===== config.mk =====
export PLATFORM = ihp-sg13g2
export DESIGN_NAME = mp2d_act_mon
export DESIGN_NICKNAME = d
export VERILOG_FILES = /design/src/rtl/mp2d_act_mon_pkg.sv /design/src/rtl/mp2d_act_popcount.sv /design/src/rtl/mp2d_act_mon.sv
export SDC_FILE = /design/constraint.sdc
export NUM_CORES = 1
export LEC_CHECK = 0
export BUFFER_PORTS_ARGS = -buffer_cell sg13g2_buf_2
export CAP_MARGIN = 20
export CORE_MARGIN = 24
export CORE_UTILIZATION = 60
export CTS_CLUSTER_DIAMETER = 50
export DETAILED_ROUTE_END_ITERATION = 8
export PLACE_DENSITY = 0.83
export SLEW_MARGIN = 20
export SYNTH_ARGS = -nofsm -noshare
export SYNTH_HDL_FRONTEND = slang
export SYNTH_SLANG_ARGS = --single-unit

===== constraint.sdc =====
create_clock -name clk -period 8.9 [get_ports clk]
set_input_delay 0.445 -clock clk [delete_from_list [all_inputs] [get_ports clk]]
set_output_delay 0.445 -clock clk [all_outputs]
set_load 0.01 [all_outputs]

===== src/rtl/mp2d_act_mon_pkg.sv =====
// Shared constants and FSM state encoding for the mp2d activity monitor.
package mp2d_act_mon_pkg;

    localparam int DEF_WIDTH = 14;
    localparam int DEF_CNT_W = 20;
    localparam int DEF_WIN_W = 16;

    typedef enum logic [1:0] {
        ST_IDLE  = 2'd0,
        ST_PRIME = 2'd1,
        ST_ACCUM = 2'd2,
        ST_HOLD  = 2'd3
    } act_state_t;

endpackage


===== src/rtl/mp2d_act_popcount.sv =====
// Combinational population count of a WIDTH-bit vector.
module mp2d_act_popcount #(
    parameter int WIDTH = 14,
    parameter int CW    = $clog2(WIDTH + 1)
) (
    input  logic [WIDTH-1:0] in_vec,
    output logic [CW-1:0]    count
);

    always_comb begin
        count = '0;
        for (int unsigned i = 0; i < WIDTH; i++) begin
            count = count + CW'(in_vec[i]);
        end
    end

endmodule


===== src/rtl/mp2d_act_mon.sv =====
// Switching-activity monitor: totals and peaks bit toggles between consecutive samples.
// Define ACT_MON_PERBIT_EN to add per-bit toggle counters with bit_sel/bit_cnt.
module mp2d_act_mon
    import mp2d_act_mon_pkg::*;
#(
    parameter int WIDTH = DEF_WIDTH,
    parameter int CNT_W = DEF_CNT_W,
    parameter int WIN_W = DEF_WIN_W
) (
    input  logic                         clk,
    input  logic                         rst_n,
    input  logic                         start,
    input  logic [WIN_W-1:0]             win_len,
    input  logic                         in_valid,
    input  logic [WIDTH-1:0]             in_vec,
    output logic                         busy,
    output logic                         res_valid,
    input  logic                         res_ready,
    output logic [CNT_W-1:0]             res_total,
    output logic [$clog2(WIDTH+1)-1:0]   res_peak
`ifdef ACT_MON_PERBIT_EN
    ,
    input  logic [$clog2(WIDTH)-1:0]     bit_sel,
    output logic [15:0]                  bit_cnt
`endif
);

    localparam int PW = $clog2(WIDTH + 1);

    act_state_t       state;
    logic [WIDTH-1:0] prev;
    logic [WIDTH-1:0] diff;
    logic [CNT_W-1:0] total;
    logic [PW-1:0]    peak;
    logic [PW-1:0]    pc;
    logic [WIN_W-1:0] len;
    logic [WIN_W-1:0] tcnt;
    logic [WIN_W-1:0] tcnt_nx;
    logic [CNT_W:0]   sum;

    assign diff = in_vec ^ prev;

    mp2d_act_popcount #(.WIDTH(WIDTH)) u_pop (
        .in_vec (diff),
        .count  (pc)
    );

    // One extra carry bit detects overflow so the total clamps instead of wrapping.
    always_comb begin
        sum     = {1'b0, total} + (CNT_W + 1)'(pc);
        tcnt_nx = tcnt + WIN_W'(1);
    end

    always_ff @(posedge clk or negedge rst_n) begin
        if (!rst_n) begin
            state <= ST_IDLE;
            prev  <= '0;
            total <= '0;
            peak  <= '0;
            len   <= '0;
            tcnt  <= '0;
        end else begin
            case (state)
                ST_IDLE: begin
                    if (start) begin
                        len   <= (win_len == '0) ? WIN_W'(1) : win_len;
                        total <= '0;
                        peak  <= '0;
                        tcnt  <= '0;
                        state <= ST_PRIME;
                    end
                end
                ST_PRIME: begin
                    if (in_valid) begin
                        prev  <= in_vec;
                        state <= ST_ACCUM;
                    end
                end
                ST_ACCUM: begin
                    if (in_valid) begin
                        total <= sum[CNT_W] ? '1 : sum[CNT_W-1:0];
                        if (pc > peak) peak <= pc;
                        prev  <= in_vec;
                        tcnt  <= tcnt_nx;
                        if (tcnt_nx == len) state <= ST_HOLD;
                    end
                end
                ST_HOLD: begin
                    if (res_ready) state <= ST_IDLE;
                end
                default: state <= ST_IDLE;
            endcase
        end
    end

    assign busy      = (state == ST_PRIME) || (state == ST_ACCUM);
    assign res_valid = (state == ST_HOLD);
    assign res_total = total;
    assign res_peak  = peak;

`ifdef ACT_MON_PERBIT_EN
    logic [15:0] bit_ctr [WIDTH];

    always_ff @(posedge clk or negedge rst_n) begin
        if (!rst_n) begin
            for (int unsigned i = 0; i < WIDTH; i++) bit_ctr[i] <= '0;
            bit_cnt <= '0;
        end else begin
            if (state == ST_IDLE && start) begin
                for (int unsigned i = 0; i < WIDTH; i++) bit_ctr[i] <= '0;
            end else if (state == ST_ACCUM && in_valid) begin
                for (int unsigned i = 0; i < WIDTH; i++) begin
                    if (diff[i] && bit_ctr[i] != '1) bit_ctr[i] <= bit_ctr[i] + 16'd1;
                end
            end
            bit_cnt <= (32'(bit_sel) < WIDTH) ? bit_ctr[bit_sel] : '0;
        end
    end
`endif

endmodule


Word-level counts from Yosys, hierarchy flattened
Index checks and enable logic that the tools add are counted.
Widths: inputs -> output; s select.
Word-level totals
  bits in registers: 72
Operators by class
  add/sub/neg operators: 15
  $lt $le $gt $ge: 1
  equal/unequal tests: 10
  muxes and demuxes: 18
  bitwise gates (word level): 1
  reduce and logical (&&, ||, !) cells: 10
Operator list (number)
  $mux 20: 3
  $add 4x1->4: 12
  $mux 16: 3
  $pmux 20 s2: 1
  $pmux 16 s2: 1
  $add 20x4->21: 1
  $add 16x1->16 const B: 1
  $eq 16x16->1: 1
  $logic_not 16->1: 1
  $xor 14x14->14: 1
  $mux 4: 3
  $mux 2: 5
  $ne 2x2->1 const B: 5
  $pmux 2 s4: 1
  $pmux 4 s2: 1
  $reduce_and 5->1: 1
  $eq 2x2->1 const B: 2
  $gt 4x4->1: 1
  $reduce_and 2->1: 2
  $reduce_and 4->1: 1
  $reduce_and 3->1: 1
  $add 1x1->2: 1
  $eq 2x1->1 const B: 1
  $logic_not 2->1: 1
  other kinds (4): 4

Depth between registers and ports, before layout
Gate-level depths: netlist of run 1.
  word-level depth: 18
  mapped depth: 18

By module
From an unflattened synthesis of run 1, not the netlist that was laid out.
Second synthesis, totals
  cells, all modules: 507
  area total of the unflattened synthesis: 8193.7 sq um
By module, submodules not included
  mp2d_act_mon: times used 1, cells an instance 442, area an instance 7467.9 sq um, seq. area each 3527.2 sq um
  mp2d_act_popcount: times used 1, cells an instance 65, area an instance 725.8 sq um, seq. area each 0.0 sq um

Worst setup path after synthesis of run 1
OpenSTA, ideal clock, no wires.
  path kind: input port to flip-flop
  start point: in in_vec[1]
  end point: reg total[15] (netlist: res_total[15])
  setup time: 0.122 ns
  arrival: 2.992 ns
  required time: 8.778 ns
  setup slack: 5.786 ns
  stages on the path: 15
  cells stage by stage: xor2_1 > xnor2_1 > xnor2_1 > xnor2_1 > mux2_1 > and2_2 > xnor2_1 > xor2_1 > a22oi_1 > buf_4 > a221oi_1 > or2_1 > buf_8 > and4_1 > mux2_1
On the way
  cells in the longest elaborated chain, start to end: 18
RTL lines
  start, declared: line mp2d_act_mon.sv:15  | input logic [WIDTH-1:0] in_vec,
  $xor 14x14->14: line mp2d_act_mon.sv:41  | assign diff = in_vec ^ prev;
  $add 1x1->2: line mp2d_act_popcount.sv:13  | count = count + CW'(in_vec[i]);
  $add 4x1->4 (12 in a row): line mp2d_act_popcount.sv:13
  $add 20x4->21: line mp2d_act_mon.sv:50  | sum = {1'b0, total} + (CNT_W + 1)'(pc);
  $mux 20: line mp2d_act_mon.sv:81  | total <= sum[CNT_W] ? '1 : sum[CNT_W-1:0];
  $mux 20: line mp2d_act_mon.sv:80  | if (in_valid) begin
  $pmux 20 s2: line mp2d_act_mon.sv:63  | case (state)
  end signal, assigned: line mp2d_act_mon.sv:81
  end, declared: line mp2d_act_mon.sv:33  | logic [CNT_W-1:0] total;
Every way passes these cells. The select of a mux whose other input is x is not followed.
A chain may end at the register's enable or synchronous reset.

Worst setup path after layout of run 1
  start point: reg prev[0]
  end point: reg total[15] (netlist: res_total[15])
On the way
  cells in the longest elaborated chain, start to end: 18
RTL lines
  start, declared: line mp2d_act_mon.sv:31  | logic [WIDTH-1:0] prev;
  start signal, assigned: line mp2d_act_mon.sv:75  | prev <= in_vec;
  start signal, assigned: line mp2d_act_mon.sv:83  | prev <= in_vec;
  $xor 14x14->14: line mp2d_act_mon.sv:41
  $add 1x1->2: line mp2d_act_popcount.sv:13
  $add 4x1->4 (12 in a row): line mp2d_act_popcount.sv:13
  $add 20x4->21: line mp2d_act_mon.sv:50
  $mux 20: line mp2d_act_mon.sv:81
  $mux 20: line mp2d_act_mon.sv:80
  $pmux 20 s2: line mp2d_act_mon.sv:63
Every way passes these cells. The select of a mux whose other input is x is not followed.

==> impl_metrics.xml, run 1 <==
<?xml version="1.0" encoding="UTF-8"?>
<metrics>
  <group name="yosys">
    <metric name="post_synth_most_frequent_cells" unit="">72 x sg13g2_dfrbpq_1, 56 x sg13g2_nor2_1, 53 x sg13g2_o21ai_1</metric>
    <metric name="yosys_cell_types" unit="">31</metric>
    <metric name="synth_most_common_cell" unit="">sg13g2_dfrbpq_1</metric>
    <metric name="synth_warnings" unit="">1</metric>
    <metric name="synth.net_count" unit="">637</metric>
    <metric name="seq_area_frac_synth" unit="%">38.9</metric>
    <metric name="syn_area" unit="um^2">9060</metric>
    <metric name="yosys.area.top_type_share" unit="%">38.9</metric>
    <metric name="ys_seq_elements" unit="">72</metric>
    <metric name="ys_dominant_reg_cell" unit="">sg13g2_dfrbpq_1</metric>
    <metric name="netlist_top_cells_area" unit="">sg13g2_dfrbpq_1 39%, sg13g2_mux2_1 8.6%, sg13g2_xnor2_1 7.0%</metric>
    <metric name="netlist.top_cell.by_area" unit="">sg13g2_dfrbpq_1</metric>
    <metric name="syn_inst" unit="">602</metric>
    <metric name="synth.avg_cell_area" unit="um^2">15.1</metric>
  </group>
  <group name="setup_path">
    <metric name="crit_path_start_kind" unit="">flip-flop</metric>
    <metric name="cp.required" unit="ns">9.12</metric>
    <metric name="critical_path.endpoint_type" unit="">flip-flop</metric>
    <metric name="critPathBufInv" unit="">2</metric>
    <metric name="setup.worst_path.class" unit="">reg -&gt; reg</metric>
    <metric name="critical_path_peak_fanout" unit="">8</metric>
    <metric name="crit_arrival" unit="ns">3.81</metric>
    <metric name="cell_breakdown_of_the_critical_path" unit="">xor2_1, xnor2_1, xnor2_1, xnor2_1, mux2_1, nor4_1, nand3_1, xor2_1, a22oi_1, a221oi_1, or2_1, buf_1, buf_1, and4_1, mux2_1</metric>
    <metric name="top_family_by_delay_on_critical_path" unit="">XOR/XNOR gates</metric>
    <metric name="timing.critical_path.slowest_cell_delay" unit="ns">0.33</metric>
    <metric name="cpMaxStageDelayCell" unit="">sg13g2_xnor2_1</metric>
    <metric name="cpMostUsedCell" unit="">sg13g2_xnor2_1</metric>
  </group>
  <group name="grt">
    <metric name="largest_net_degree_at_the_start_of_global_routing" unit="">17</metric>
    <metric name="global_route.overflow_total" unit="">0</metric>
    <metric name="first_global_vias" unit="">4531</metric>
    <metric name="grt_first_pass_wirelength" unit="um">28200</metric>
    <metric name="grt_antenna_before_repair" unit="">0</metric>
    <metric name="grt_util_all_layers" unit="%">8.17</metric>
  </group>
  <group name="final_layout">
    <metric name="syn_to_final_growth" unit="%">10.2</metric>
    <metric name="multi_input_comb_area" unit="um^2">5100</metric>
    <metric name="post_layout_nonfiller_instances" unit="">685</metric>
    <metric name="regArea" unit="um^2">3530</metric>
    <metric name="antenna_cells" unit="">0</metric>
    <metric name="layout.cell_area.non_filler" unit="um^2">9990</metric>
    <metric name="final_layout_size_suffix_gt1_share" unit="%">11.5</metric>
    <metric name="final_nets" unit="">714</metric>
    <metric name="layout_fillers" unit="">691</metric>
  </group>
  <group name="detailed_routing">
    <metric name="avgViaCountPerCell" unit="">6.70</metric>
    <metric name="metal4RoutedLength" unit="um">773</metric>
    <metric name="firstDrtPassIters" unit="">5</metric>
    <metric name="routed_wire_per_std_cell" unit="um">25.3</metric>
    <metric name="drt-total-wl" unit="um">17300</metric>
    <metric name="metal2_length" unit="um">9500</metric>
    <metric name="drcViolationCount" unit="">0</metric>
    <metric name="num_vias" unit="">4587</metric>
    <metric name="metal3RoutedLength" unit="um">7000</metric>
    <metric name="ant_nets" unit="">0</metric>
    <metric name="first_iter_violations" unit="">368</metric>
  </group>
  <group name="clocking">
    <metric name="cts_made_buffers" unit="">17</metric>
    <metric name="cts-htree-levels" unit="">4</metric>
    <metric name="cts_setup_buffers" unit="">0</metric>
    <metric name="clock_path_buffers" unit="">2</metric>
    <metric name="cts_sinks" unit="">72</metric>
    <metric name="clock-root-buffer" unit="">sg13g2_buf_4</metric>
    <metric name="post_cts.resized_instances" unit="">0</metric>
    <metric name="holdBufCountCts" unit="">0</metric>
    <metric name="cts_tree" unit="">built</metric>
    <metric name="worstSkewPairLatency" unit="ns">0.33</metric>
    <metric name="worst_setup_hold_path_clk_slew" unit="ns">0.03</metric>
  </group>
  <group name="sta">
    <metric name="layout_worst_path_cycle_share" unit="%">40.4</metric>
    <metric name="setup-tns-final" unit="ns">0</metric>
    <metric name="maxClockFrequency" unit="MHz">278</metric>
    <metric name="fin_crit" unit="ns">3.60</metric>
    <metric name="whs" unit="ns">0.271</metric>
    <metric name="grt_setup_unrepaired" unit="">false</metric>
    <metric name="timing_worst_slew_pin_value" unit="ns">0.385</metric>
    <metric name="final_hold_vios" unit="">0</metric>
    <metric name="slew_headroom" unit="%">84.6</metric>
    <metric name="slew_violations" unit="">0</metric>
    <metric name="finalSetupViolCount" unit="">0</metric>
    <metric name="final.setup_skew" unit="ns">0.00404</metric>
    <metric name="fanout_violations" unit="">1</metric>
  </group>
  <group name="status">
    <metric name="violations" unit="">fanout limit</metric>
    <metric name="status" unit="">finished, violations left</metric>
  </group>
  <group name="floorplan">
    <metric name="die_w" unit="um">171</metric>
    <metric name="core_area" unit="um^2">14400</metric>
    <metric name="start_util" unit="%">62.9</metric>
    <metric name="num_ports" unit="">61</metric>
    <metric name="floorplan.rows" unit="">31</metric>
    <metric name="taps" unit="">0</metric>
    <metric name="fp.dieH" unit="um">171</metric>
    <metric name="design.die.area" unit="um^2">29200</metric>
  </group>
  <group name="placement">
    <metric name="dp.cells" unit="">660</metric>
    <metric name="dpl_cell_area" unit="um^2">9550</metric>
    <metric name="final_weighted_congestion_in_routability_driven_placement" unit="">0.487</metric>
    <metric name="place.port_buffers" unit="">60</metric>
    <metric name="place.detailed.hpwl" unit="um">13600</metric>
  </group>
  <group name="hold_path">
    <metric name="holdCritPathClass" unit="">in -&gt; reg</metric>
  </group>
  <group name="flow_run">
    <metric name="max-cap-violations" unit="">0</metric>
  </group>
</metrics>
-- worst register-to-register path, stage by stage, from the launching register on --
cell and delay (ns):
sg13g2_dfrbpq_1 0.19, sg13g2_xor2_1 0.25, sg13g2_xnor2_1 0.30, sg13g2_xnor2_1 0.19
sg13g2_xnor2_1 0.33, sg13g2_mux2_1 0.24, sg13g2_nor4_1 0.22, sg13g2_nand3_1 0.16
sg13g2_xor2_1 0.21, sg13g2_a22oi_1 0.26, sg13g2_a221oi_1 0.28, sg13g2_or2_1 0.15
sg13g2_buf_1 0.15, sg13g2_buf_1 0.20, sg13g2_and4_1 0.20, sg13g2_mux2_1 0.16
-- through the flow --
stage	utilization (%)	worst slack (ns)
4_1_cts	69.4	5.35
3_5_place_dp	66.3	5.02
2_1_floorplan	-	5.79
3_3_place_gp	66.3	5.19
6_report	69.4	5.30
5_1_grt	69.4	4.93
-- area by class of cell --
type / count / share of cell area [%]
clock buffer: 17 / 3.92
clock inverter: 8 / 0.436
inverter: 28 / 1.53
multi-input combinational: 469 / 51.1
sequential: 72 / 35.3
timing repair buffer: 91 / 7.70
-- path summary, 6_finish.rpt --
path | start | end | slack (ns) | depth (start not counted)
worst max-delay path | prev[0] | res_total[15] | 5.30 | 15
worst min-delay path | res_ready | state[1] | 0.27 | 2
worst max register to register | prev[0] | res_total[15] | 5.30 | 15
worst min register to register | tcnt[15] | tcnt[15] | 0.31 | 2
max in group asynchronous | rst_n | len[1] | 7.37 | 6
min in group asynchronous | rst_n | res_total[10] | 0.33 | 1
-- per-layer routing --
metal | up-vias | part of all wire, % | GRT usage, %
Metal2 | 2083 | 55 | 22.1
Metal4 | 2 | 4.5 | 0.170
Metal5 | - | 0.18 | 0
Metal3 | 159 | 40 | 11.6
Metal1 | 2343 | - | -
-- logic make-up (layout without fill, tap and decap cells) --
| logic type | Yosys count | in the layout | synth area share [%] |
|---|---|---|---|
| DFF | 72 | 72 | 38.9 |
| xor gates and xnor gates | 66 | 66 | 10.6 |
| buffers and inverters | 61 | 144 | 4.78 |
| muxes | 43 | 43 | 8.61 |
| AOI/OAI and AO/OA | 117 | 117 | 13.2 |
| and+or+nand+nor | 243 | 243 | 23.9 |
-- cell usage in the layout, fill, tap and decap left out, types with 17 or more instances in the layout --
cell and count:
sg13g2_nor2_1 56, sg13g2_a21oi_1 33, sg13g2_nand2_1 47, sg13g2_nand3_1 30, sg13g2_xnor2_1 44, sg13g2_mux2_1 43, sg13g2_a221oi_1 17, sg13g2_nand4_1 18
sg13g2_nor3_1 22, sg13g2_dfrbpq_1 72, sg13g2_buf_2 60, sg13g2_xor2_1 22, sg13g2_inv_1 36, sg13g2_buf_1 31, sg13g2_o21ai_1 53
-- flip-flops by register name, summed over array words and instances, names as in the netlist --
signal / cells
prev: 14
state: 2
len: 16
tcnt: 16
res_total: 20
res_peak: 4
Power of run 1 is left out: the tool's default activity adds up to more than one toggle a clock period on the data nets, which glitch-free logic cannot reach.
==> run 2: changes to the inputs <==
Settings changed: ABC_AREA from default to 1, CORE_UTILIZATION 60 to 53, PLACE_DENSITY 0.83 to 0.78.
Clock period 8.9 ns to 3.1 ns, I/O delays scaled along.
==> run 2 against run 1 <==
The run ends with fanout limit, setup timing unresolved. Worst setup slack got worse by 5.8 ns. Cell count up 1.6%. Synthesized cell count down 18%. Via count shrank 14%. Die area down 1.7%. First-iteration DRC count is 22% lower. Wire length decreased by 10%. Utilization shrank 0.65 points. Register-to-register slack got worse by 5.8 ns.
==> impl_metrics.xml, run 2 <==
<?xml version="1.0" encoding="UTF-8"?>
<metrics>
  <group name="detailed_routing">
    <metric name="drt-total-wl" unit="um">15600</metric>
    <metric name="avgViaCountPerCell" unit="">5.65</metric>
    <metric name="ant_nets" unit="">0</metric>
    <metric name="metal3RoutedLength" unit="um">6170</metric>
    <metric name="firstDrtPassIters" unit="">4</metric>
    <metric name="num_vias" unit="">3933</metric>
    <metric name="drcViolationCount" unit="">0</metric>
    <metric name="first_iter_violations" unit="">287</metric>
    <metric name="routed_wire_per_std_cell" unit="um">22.3</metric>
    <metric name="metal4RoutedLength" unit="um">606</metric>
    <metric name="metal2_length" unit="um">8780</metric>
  </group>
  <group name="sta">
    <metric name="slew_violations" unit="">0</metric>
    <metric name="grt_setup_unrepaired" unit="">true</metric>
    <metric name="final.setup_skew" unit="ns">0.00669</metric>
    <metric name="slew_headroom" unit="%">88.5</metric>
    <metric name="final_hold_vios" unit="">0</metric>
    <metric name="maxClockFrequency" unit="MHz">281</metric>
    <metric name="post_route_setup_slack" unit="ns">-0.463</metric>
    <metric name="fin_crit" unit="ns">3.56</metric>
    <metric name="timing_worst_slew_pin_value" unit="ns">0.288</metric>
    <metric name="fanout_violations" unit="">1</metric>
    <metric name="finalSetupViolCount" unit="">20</metric>
    <metric name="layout_worst_path_cycle_share" unit="%">115</metric>
    <metric name="setup-tns-final" unit="ns">-7.78</metric>
  </group>
  <group name="floorplan">
    <metric name="fp.dieH" unit="um">169</metric>
    <metric name="die_w" unit="um">169</metric>
    <metric name="taps" unit="">0</metric>
    <metric name="core_area" unit="um^2">14200</metric>
    <metric name="floorplan.rows" unit="">31</metric>
    <metric name="num_ports" unit="">61</metric>
    <metric name="start_util" unit="%">55.1</metric>
    <metric name="design.die.area" unit="um^2">28700</metric>
  </group>
  <group name="grt">
    <metric name="largest_net_degree_at_the_start_of_global_routing" unit="">17</metric>
    <metric name="grt_antenna_before_repair" unit="">0</metric>
    <metric name="first_global_vias" unit="">3911</metric>
    <metric name="global_route.overflow_total" unit="">0</metric>
    <metric name="grt_util_all_layers" unit="%">7.45</metric>
    <metric name="grt_first_pass_wirelength" unit="um">24700</metric>
  </group>
  <group name="setup_path">
    <metric name="r2r_path_start" unit="">prev[1]</metric>
    <metric name="setup_crit_start" unit="">prev[1]</metric>
    <metric name="crit_arrival" unit="ns">3.76</metric>
    <metric name="critical_path.endpoint_type" unit="">flip-flop</metric>
    <metric name="timing.critical_path.slowest_cell_delay" unit="ns">0.20</metric>
    <metric name="setup.worst_path.class" unit="">reg -&gt; reg</metric>
    <metric name="crit_path_start_kind" unit="">flip-flop</metric>
    <metric name="cpMostUsedCell" unit="">sg13g2_nand3_1</metric>
    <metric name="cpMaxStageDelayCell" unit="">sg13g2_dfrbpq_2</metric>
    <metric name="cp.required" unit="ns">3.30</metric>
    <metric name="critical_path_peak_fanout" unit="">8</metric>
  </group>
  <group name="yosys">
    <metric name="yosys_cell_types" unit="">32</metric>
    <metric name="seq_area_frac_synth" unit="%">45.2</metric>
    <metric name="synth.net_count" unit="">531</metric>
    <metric name="synth.avg_cell_area" unit="um^2">15.7</metric>
    <metric name="synth_warnings" unit="">1</metric>
    <metric name="synth_most_common_cell" unit="">sg13g2_dfrbpq_1</metric>
    <metric name="netlist.top_cell.by_area" unit="">sg13g2_dfrbpq_1</metric>
    <metric name="ys_seq_elements" unit="">72</metric>
    <metric name="syn_inst" unit="">496</metric>
    <metric name="post_synth_most_frequent_cells" unit="">72 x sg13g2_dfrbpq_1, 67 x sg13g2_nand2_1, 60 x sg13g2_inv_1</metric>
    <metric name="netlist_top_cells_area" unit="">sg13g2_dfrbpq_1 45%, sg13g2_xnor2_1 7.2%, sg13g2_mux2_1 6.7%</metric>
    <metric name="ys_dominant_reg_cell" unit="">sg13g2_dfrbpq_1</metric>
    <metric name="yosys.area.top_type_share" unit="%">45.2</metric>
    <metric name="syn_area" unit="um^2">7810</metric>
  </group>
  <group name="clocking">
    <metric name="clock_path_buffers" unit="">2</metric>
    <metric name="worstSkewPairLatency" unit="ns">0.34</metric>
    <metric name="cts-htree-levels" unit="">4</metric>
    <metric name="worst_setup_hold_path_clk_slew" unit="ns">0.03</metric>
    <metric name="cts_made_buffers" unit="">17</metric>
    <metric name="clock-root-buffer" unit="">sg13g2_buf_4</metric>
    <metric name="cts_tree" unit="">built</metric>
    <metric name="cts_sinks" unit="">72</metric>
  </group>
  <group name="final_layout">
    <metric name="layout_fillers" unit="">669</metric>
    <metric name="most-common-layout-cells" unit="">111 x sg13g2_buf_1, 69 x sg13g2_dfrbpq_1, 68 x sg13g2_inv_1</metric>
    <metric name="postLayoutCoreUtil" unit="%">68.7</metric>
    <metric name="antenna_cells" unit="">0</metric>
    <metric name="syn_to_final_growth" unit="%">24.7</metric>
    <metric name="flip_flop_count_of_the_largest_register_all_copies_and_words_added" unit="">20</metric>
    <metric name="layout.cells.most_common" unit="">sg13g2_buf_1</metric>
    <metric name="final_layout_size_suffix_gt1_share" unit="%">20.0</metric>
    <metric name="final_nets" unit="">718</metric>
    <metric name="post_layout_nonfiller_instances" unit="">696</metric>
  </group>
  <group name="placement">
    <metric name="place.port_buffers" unit="">60</metric>
    <metric name="final_weighted_congestion_in_routability_driven_placement" unit="">0.522</metric>
    <metric name="dp.cells" unit="">614</metric>
    <metric name="place.detailed.hpwl" unit="um">11600</metric>
  </group>
  <group name="status">
    <metric name="violations" unit="">fanout limit, setup timing</metric>
    <metric name="status" unit="">finished, violations left</metric>
  </group>
  <group name="hold_path">
    <metric name="hp-start" unit="">win_len[14]</metric>
    <metric name="holdCritPathClass" unit="">in -&gt; reg</metric>
  </group>
  <group name="flow_run">
    <metric name="max-cap-violations" unit="">0</metric>
  </group>
</metrics>
run 2: cell types whose count changed after synthesis, moves of 8 or more:
cell and change:
sg13g2_inv_1 +32, sg13g2_nor2_1 -32, sg13g2_a21oi_1 -21, sg13g2_buf_1 -21
sg13g2_nand2_1 +20, sg13g2_nor3_1 -17, sg13g2_a221oi_1 -16, sg13g2_nand2_2 +15
sg13g2_mux2_1 -14, sg13g2_and2_1 -13, sg13g2_nand4_1 -13, sg13g2_a21oi_2 +8
sg13g2_nor4_1 -8, sg13g2_o21ai_1 -8
run 2: cell type report:
type | instances | area, um^2 | area share [%]
clock inverters | 8 | 43.5 | 0.447
inverters | 62 | 341 | 3.50
repair buffers | 181 | 1530 | 15.7
clock buffers | 24 | 443 | 4.55
multi-input cells | 349 | 3850 | 39.5
flip-flops and latches | 72 | 3530 | 36.3
run 2: path summary, 6_finish.rpt:
check | to | slack [ns] | depth (start not counted)
hold reg to reg | tcnt[15] | 0.31 | 2
hold / removal | len[14] | 0.02 | 2
max in group asynchronous | res_total[5] | 2.23 | 4
min in group asynchronous | prev[10] | 0.07 | 1
setup reg to reg | res_total[3] | -0.46 | 33
setup / recovery | res_total[3] | -0.46 | 33
run 2: cell families (layout without fill, tap and decap cells):
family,Yosys count,in the layout,share of synthesized area (%)
AOI/OAI and AO/OA,68,68,8.59
xor gates and xnor gates,68,68,12.6
buffers and inverters,75,275,6.43
and+or+nand+nor,184,184,20.4
muxes,29,29,6.74
DFF,72,72,45.2
run 2: layer usage:
metal | part of all wire, % | GRT usage, % | vias up
Metal4 | 3.9 | 0.251 | 0
Metal1 | - | - | 2056
Metal5 | 0 | 0 | -
Metal2 | 56 | 20.0 | 1766
Metal3 | 40 | 10.7 | 111
run 2: critical path: cells and delay by family, from the launching register on:
family	cells	cell delay, ns
AND/OR/NAND/NOR	21	1.93
XOR/XNOR	4	0.61
buffers and inverters	5	0.49
flip-flops	1	0.20
AO/OA/AOI/OAI	3	0.17
run 2: stage by stage:
step	cell area [um^2]	hold WS, ns	worst slack, ns
global route	9740	0.000457	-0.865
finish	9740	0.0229	-0.463
floorplan	7810	0.252	-0.253
detailed placement	8730	0.295	-0.310
CTS	9530	0.00664	-0.250
global placement	8730	0.278	-0.0919
run 2: what timing repair did:
item / in CTS / in global routing
hold endpoints to repair: 1 / 8
pin swaps: 6 / 16
setup buffers: 39 / 9
resized for setup: 5 / 15
hold buffers: 1 / 8
endpoints found under the setup margin: 21 / 26
Power of run 2 is left out for the same reason.
==> run 3: changes to the inputs <==
Settings changed: SYNTH_HIERARCHICAL from default to 1.
==> run 3 against run 2 <==
The flow still finishes with violations (fanout limit, setup timing). Utilization shrank 0.47 points. Synthesized cell count rose by 5.0%. Maximum frequency rose by 3.8%. Global-route usage fell by 0.40 points. Sequential share of layout area down 0.22 points.
==> impl_metrics.xml, run 3 <==
<?xml version="1.0" encoding="UTF-8"?>
<metrics>
  <group name="floorplan">
    <metric name="design.die.area" unit="um^2">29100</metric>
    <metric name="num_ports" unit="">61</metric>
    <metric name="taps" unit="">0</metric>
    <metric name="floorplan.rows" unit="">31</metric>
    <metric name="start_util" unit="%">55.5</metric>
    <metric name="fp.dieH" unit="um">171</metric>
    <metric name="core_area" unit="um^2">14300</metric>
    <metric name="die_w" unit="um">171</metric>
  </group>
  <group name="sta">
    <metric name="maxClockFrequency" unit="MHz">291</metric>
    <metric name="setup-tns-final" unit="ns">-5.87</metric>
    <metric name="whs" unit="ns">0.0229</metric>
    <metric name="timing_worst_slew_pin_value" unit="ns">0.322</metric>
    <metric name="fanout_violations" unit="">1</metric>
    <metric name="fin_crit" unit="ns">3.43</metric>
    <metric name="final_hold_vios" unit="">0</metric>
    <metric name="post_route_setup_slack" unit="ns">-0.333</metric>
    <metric name="finalSetupViolCount" unit="">20</metric>
    <metric name="grt_setup_unrepaired" unit="">true</metric>
    <metric name="slew_headroom" unit="%">87.1</metric>
    <metric name="layout_worst_path_cycle_share" unit="%">111</metric>
    <metric name="slew_violations" unit="">0</metric>
    <metric name="final.setup_skew" unit="ns">0.00519</metric>
  </group>
  <group name="yosys">
    <metric name="netlist.top_cell.by_area" unit="">sg13g2_dfrbpq_1</metric>
    <metric name="synth-simple-area-share" unit="%">27.5</metric>
    <metric name="synth.avg_cell_area" unit="um^2">15.3</metric>
    <metric name="ys_dominant_reg_cell" unit="">sg13g2_dfrbpq_1</metric>
    <metric name="ys_seq_elements" unit="">72</metric>
    <metric name="synth_most_common_cell" unit="">sg13g2_nand2_1</metric>
    <metric name="syn_area" unit="um^2">7970</metric>
    <metric name="netlist_top_cells_area" unit="">sg13g2_dfrbpq_1 44%, sg13g2_nand2_1 10%, sg13g2_mux2_1 6.4%</metric>
    <metric name="post_synth_most_frequent_cells" unit="">112 x sg13g2_nand2_1, 72 x sg13g2_dfrbpq_1, 46 x sg13g2_inv_1</metric>
    <metric name="syn_inst" unit="">521</metric>
    <metric name="yosys-mux-area-fraction" unit="%">6.38</metric>
    <metric name="yosys_cell_types" unit="">29</metric>
    <metric name="synth_compound_area_share" unit="%">5.17</metric>
    <metric name="synth_warnings" unit="">4</metric>
    <metric name="synth_xor_area_share" unit="%">11.1</metric>
    <metric name="synth_comb_area_leader" unit="">simple AND/OR/NAND/NOR gates</metric>
    <metric name="synth.net_count" unit="">556</metric>
    <metric name="seq_area_frac_synth" unit="%">44.3</metric>
    <metric name="yosys.area.top_type_share" unit="%">44.3</metric>
  </group>
  <group name="placement">
    <metric name="place.port_buffers" unit="">60</metric>
    <metric name="final_weighted_congestion_in_routability_driven_placement" unit="">0.534</metric>
    <metric name="place.detailed.hpwl" unit="um">11100</metric>
  </group>
  <group name="grt">
    <metric name="largest_net_degree_at_the_start_of_global_routing" unit="">17</metric>
    <metric name="first_global_vias" unit="">3947</metric>
    <metric name="grt_first_pass_wirelength" unit="um">23800</metric>
    <metric name="grt_util_all_layers" unit="%">7.05</metric>
    <metric name="grtUsagemetal4" unit="%">0</metric>
    <metric name="globalRoutemetal3Util" unit="%">11.0</metric>
    <metric name="grt_antenna_before_repair" unit="">0</metric>
    <metric name="global_route.overflow_total" unit="">0</metric>
    <metric name="grt_most_used_layer" unit="">Metal2</metric>
    <metric name="grtUsagemetal2" unit="%">17.9</metric>
  </group>
  <group name="clocking">
    <metric name="clock_path_buffers" unit="">2</metric>
    <metric name="worstSkewPairLatency" unit="ns">0.33</metric>
    <metric name="cts_sinks" unit="">72</metric>
    <metric name="cts_tree" unit="">built</metric>
    <metric name="cts-htree-levels" unit="">4</metric>
    <metric name="clock-root-buffer" unit="">sg13g2_buf_4</metric>
    <metric name="worst_setup_hold_path_clk_slew" unit="ns">0.03</metric>
    <metric name="cts_made_buffers" unit="">17</metric>
  </group>
  <group name="final_layout">
    <metric name="most-common-layout-cells" unit="">101 x sg13g2_nand2_1, 93 x sg13g2_buf_1, 71 x sg13g2_dfrbpq_1</metric>
    <metric name="final_nets" unit="">732</metric>
    <metric name="antenna_cells" unit="">0</metric>
    <metric name="syn_to_final_growth" unit="%">22.9</metric>
    <metric name="final_layout_size_suffix_gt1_share" unit="%">22.2</metric>
    <metric name="layout_fillers" unit="">725</metric>
    <metric name="flip_flop_count_of_the_largest_register_all_copies_and_words_added" unit="">20</metric>
    <metric name="layout.cells.most_common" unit="">sg13g2_nand2_1</metric>
  </group>
  <group name="detailed_routing">
    <metric name="drcViolationCount" unit="">0</metric>
    <metric name="firstDrtPassIters" unit="">4</metric>
    <metric name="drt-total-wl" unit="um">14800</metric>
    <metric name="first_iter_violations" unit="">237</metric>
    <metric name="num_vias" unit="">3875</metric>
    <metric name="ant_nets" unit="">0</metric>
    <metric name="avgViaCountPerCell" unit="">5.51</metric>
    <metric name="routed_wire_per_std_cell" unit="um">21.0</metric>
  </group>
  <group name="status">
    <metric name="status" unit="">finished, violations left</metric>
    <metric name="violations" unit="">fanout limit, setup timing</metric>
  </group>
  <group name="hold_path">
    <metric name="timing.hold.worst_path_depth" unit="">2</metric>
    <metric name="hold_path_end" unit="">len[7]</metric>
    <metric name="holdCritPathClass" unit="">in -&gt; reg</metric>
    <metric name="hp-start" unit="">win_len[7]</metric>
  </group>
  <group name="setup_path">
    <metric name="critical_path_peak_fanout" unit="">3</metric>
    <metric name="timing.critical_path.slowest_cell_delay" unit="ns">0.23</metric>
    <metric name="crit_path_start_kind" unit="">flip-flop</metric>
    <metric name="timing.rr.end" unit="">res_total[11]</metric>
    <metric name="setup.reg_to_reg.worst_slack" unit="ns">-0.33</metric>
    <metric name="setup.worst_path.class" unit="">reg -&gt; reg</metric>
    <metric name="worstRegToRegCells" unit="">36</metric>
    <metric name="r2r_path_start" unit="">prev[3]</metric>
    <metric name="critical_path.endpoint_type" unit="">flip-flop</metric>
    <metric name="cp.required" unit="ns">3.32</metric>
    <metric name="cpMostUsedCell" unit="">sg13g2_nand2_2</metric>
    <metric name="cpMaxStageDelayCell" unit="">sg13g2_xor2_1</metric>
    <metric name="crit_arrival" unit="ns">3.65</metric>
  </group>
  <group name="flow_run">
    <metric name="max-cap-violations" unit="">0</metric>
  </group>
</metrics>
-- run 3: cell count changes after synthesis, moves of 3 or more --
| cell | previous run | this run |
|---|---|---|
| sg13g2_xnor2_1 | 39 | 33 |
| sg13g2_inv_1 | 60 | 46 |
| sg13g2_nand2_2 | 15 | 43 |
| sg13g2_buf_4 | 4 | 1 |
| sg13g2_buf_1 | 8 | 11 |
| sg13g2_o21ai_1 | 45 | 29 |
| sg13g2_nand2_1 | 67 | 112 |
| sg13g2_a21oi_2 | 8 | 0 |
-- run 3: what timing repair did --
item,CTS,global route
pin swaps,10,15
setup buffers,20,6
endpoints found under the setup margin,20,24
hold buffers,1,12
hold endpoints to repair,1,12
resized for setup,8,12
-- run 3: metal layers --
| layer | share of wire, % | routed length (um) | up-vias |
|---|---|---|---|
| Metal2 | 54 | 7990 | 1702 |
| Metal5 | 0 | 0 | - |
| Metal4 | 3.5 | 512 | 0 |
| Metal1 | - | - | 2087 |
| Metal3 | 42 | 6270 | 86 |
-- run 3: critical path, delay by kind of cell, from the launching register on --
family                    cells  cell delay (ns)
AOI/OAI and AO/OA             2             0.24
xor gates and xnor gates      3             0.60
buffers and inverters         8             0.61
DFF                           1             0.19
and+or+nand+nor              23             1.66
-- run 3: cells by family (layout without fill, tap and decap cells) --
family,Yosys count,after routing
AND/OR/NAND/NOR,254,254
flip-flops,72,72
buffers and inverters,62,244
XOR/XNOR,61,61
AO/OA/AOI/OAI,44,44
multiplexers,28,28
-- run 3: area by class of cell --
cell class | instances | area (um^2) | area share, %
Timing Repair Buffer | 172 | 1500 | 15.3
Sequential cell | 72 | 3530 | 36.1
Inverter | 47 | 258 | 2.63
Multi-Input combinational cell | 387 | 4070 | 41.6
Clock buffer | 17 | 392 | 4.00
Clock inverter | 8 | 43.5 | 0.445
-- run 3: worst max path at each step --
stage / end / cells after the start / startpoint
after floorplan: res_total[7] / 32 / prev[3]
after global placement: res_total[18] / 32 / in_vec[3]
after detailed placement: res_total[18] / 33 / in_vec[3]
after CTS: res_total[0] / 33 / prev[3]
after global routing: res_total[9] / 30 / prev[3]
final: res_total[11] / 36 / prev[3]
-- run 3: stage by stage --
| stage | cells | setup WS, ns | area (um^2) | utilization, % |
|---|---|---|---|---|
| after floorplan | 521 | -0.230 | 7970 | - |
| after global placement | 642 | -0.0847 | 8900 | 62.0 |
| after detailed placement | 642 | -0.279 | 8900 | 62.0 |
| after CTS | 687 | -0.137 | 9520 | 66.4 |
| after global routing | 703 | -0.579 | 9790 | 68.2 |
| final | 703 | -0.333 | 9790 | 68.2 |
Power of run 3 is left out for the same reason.
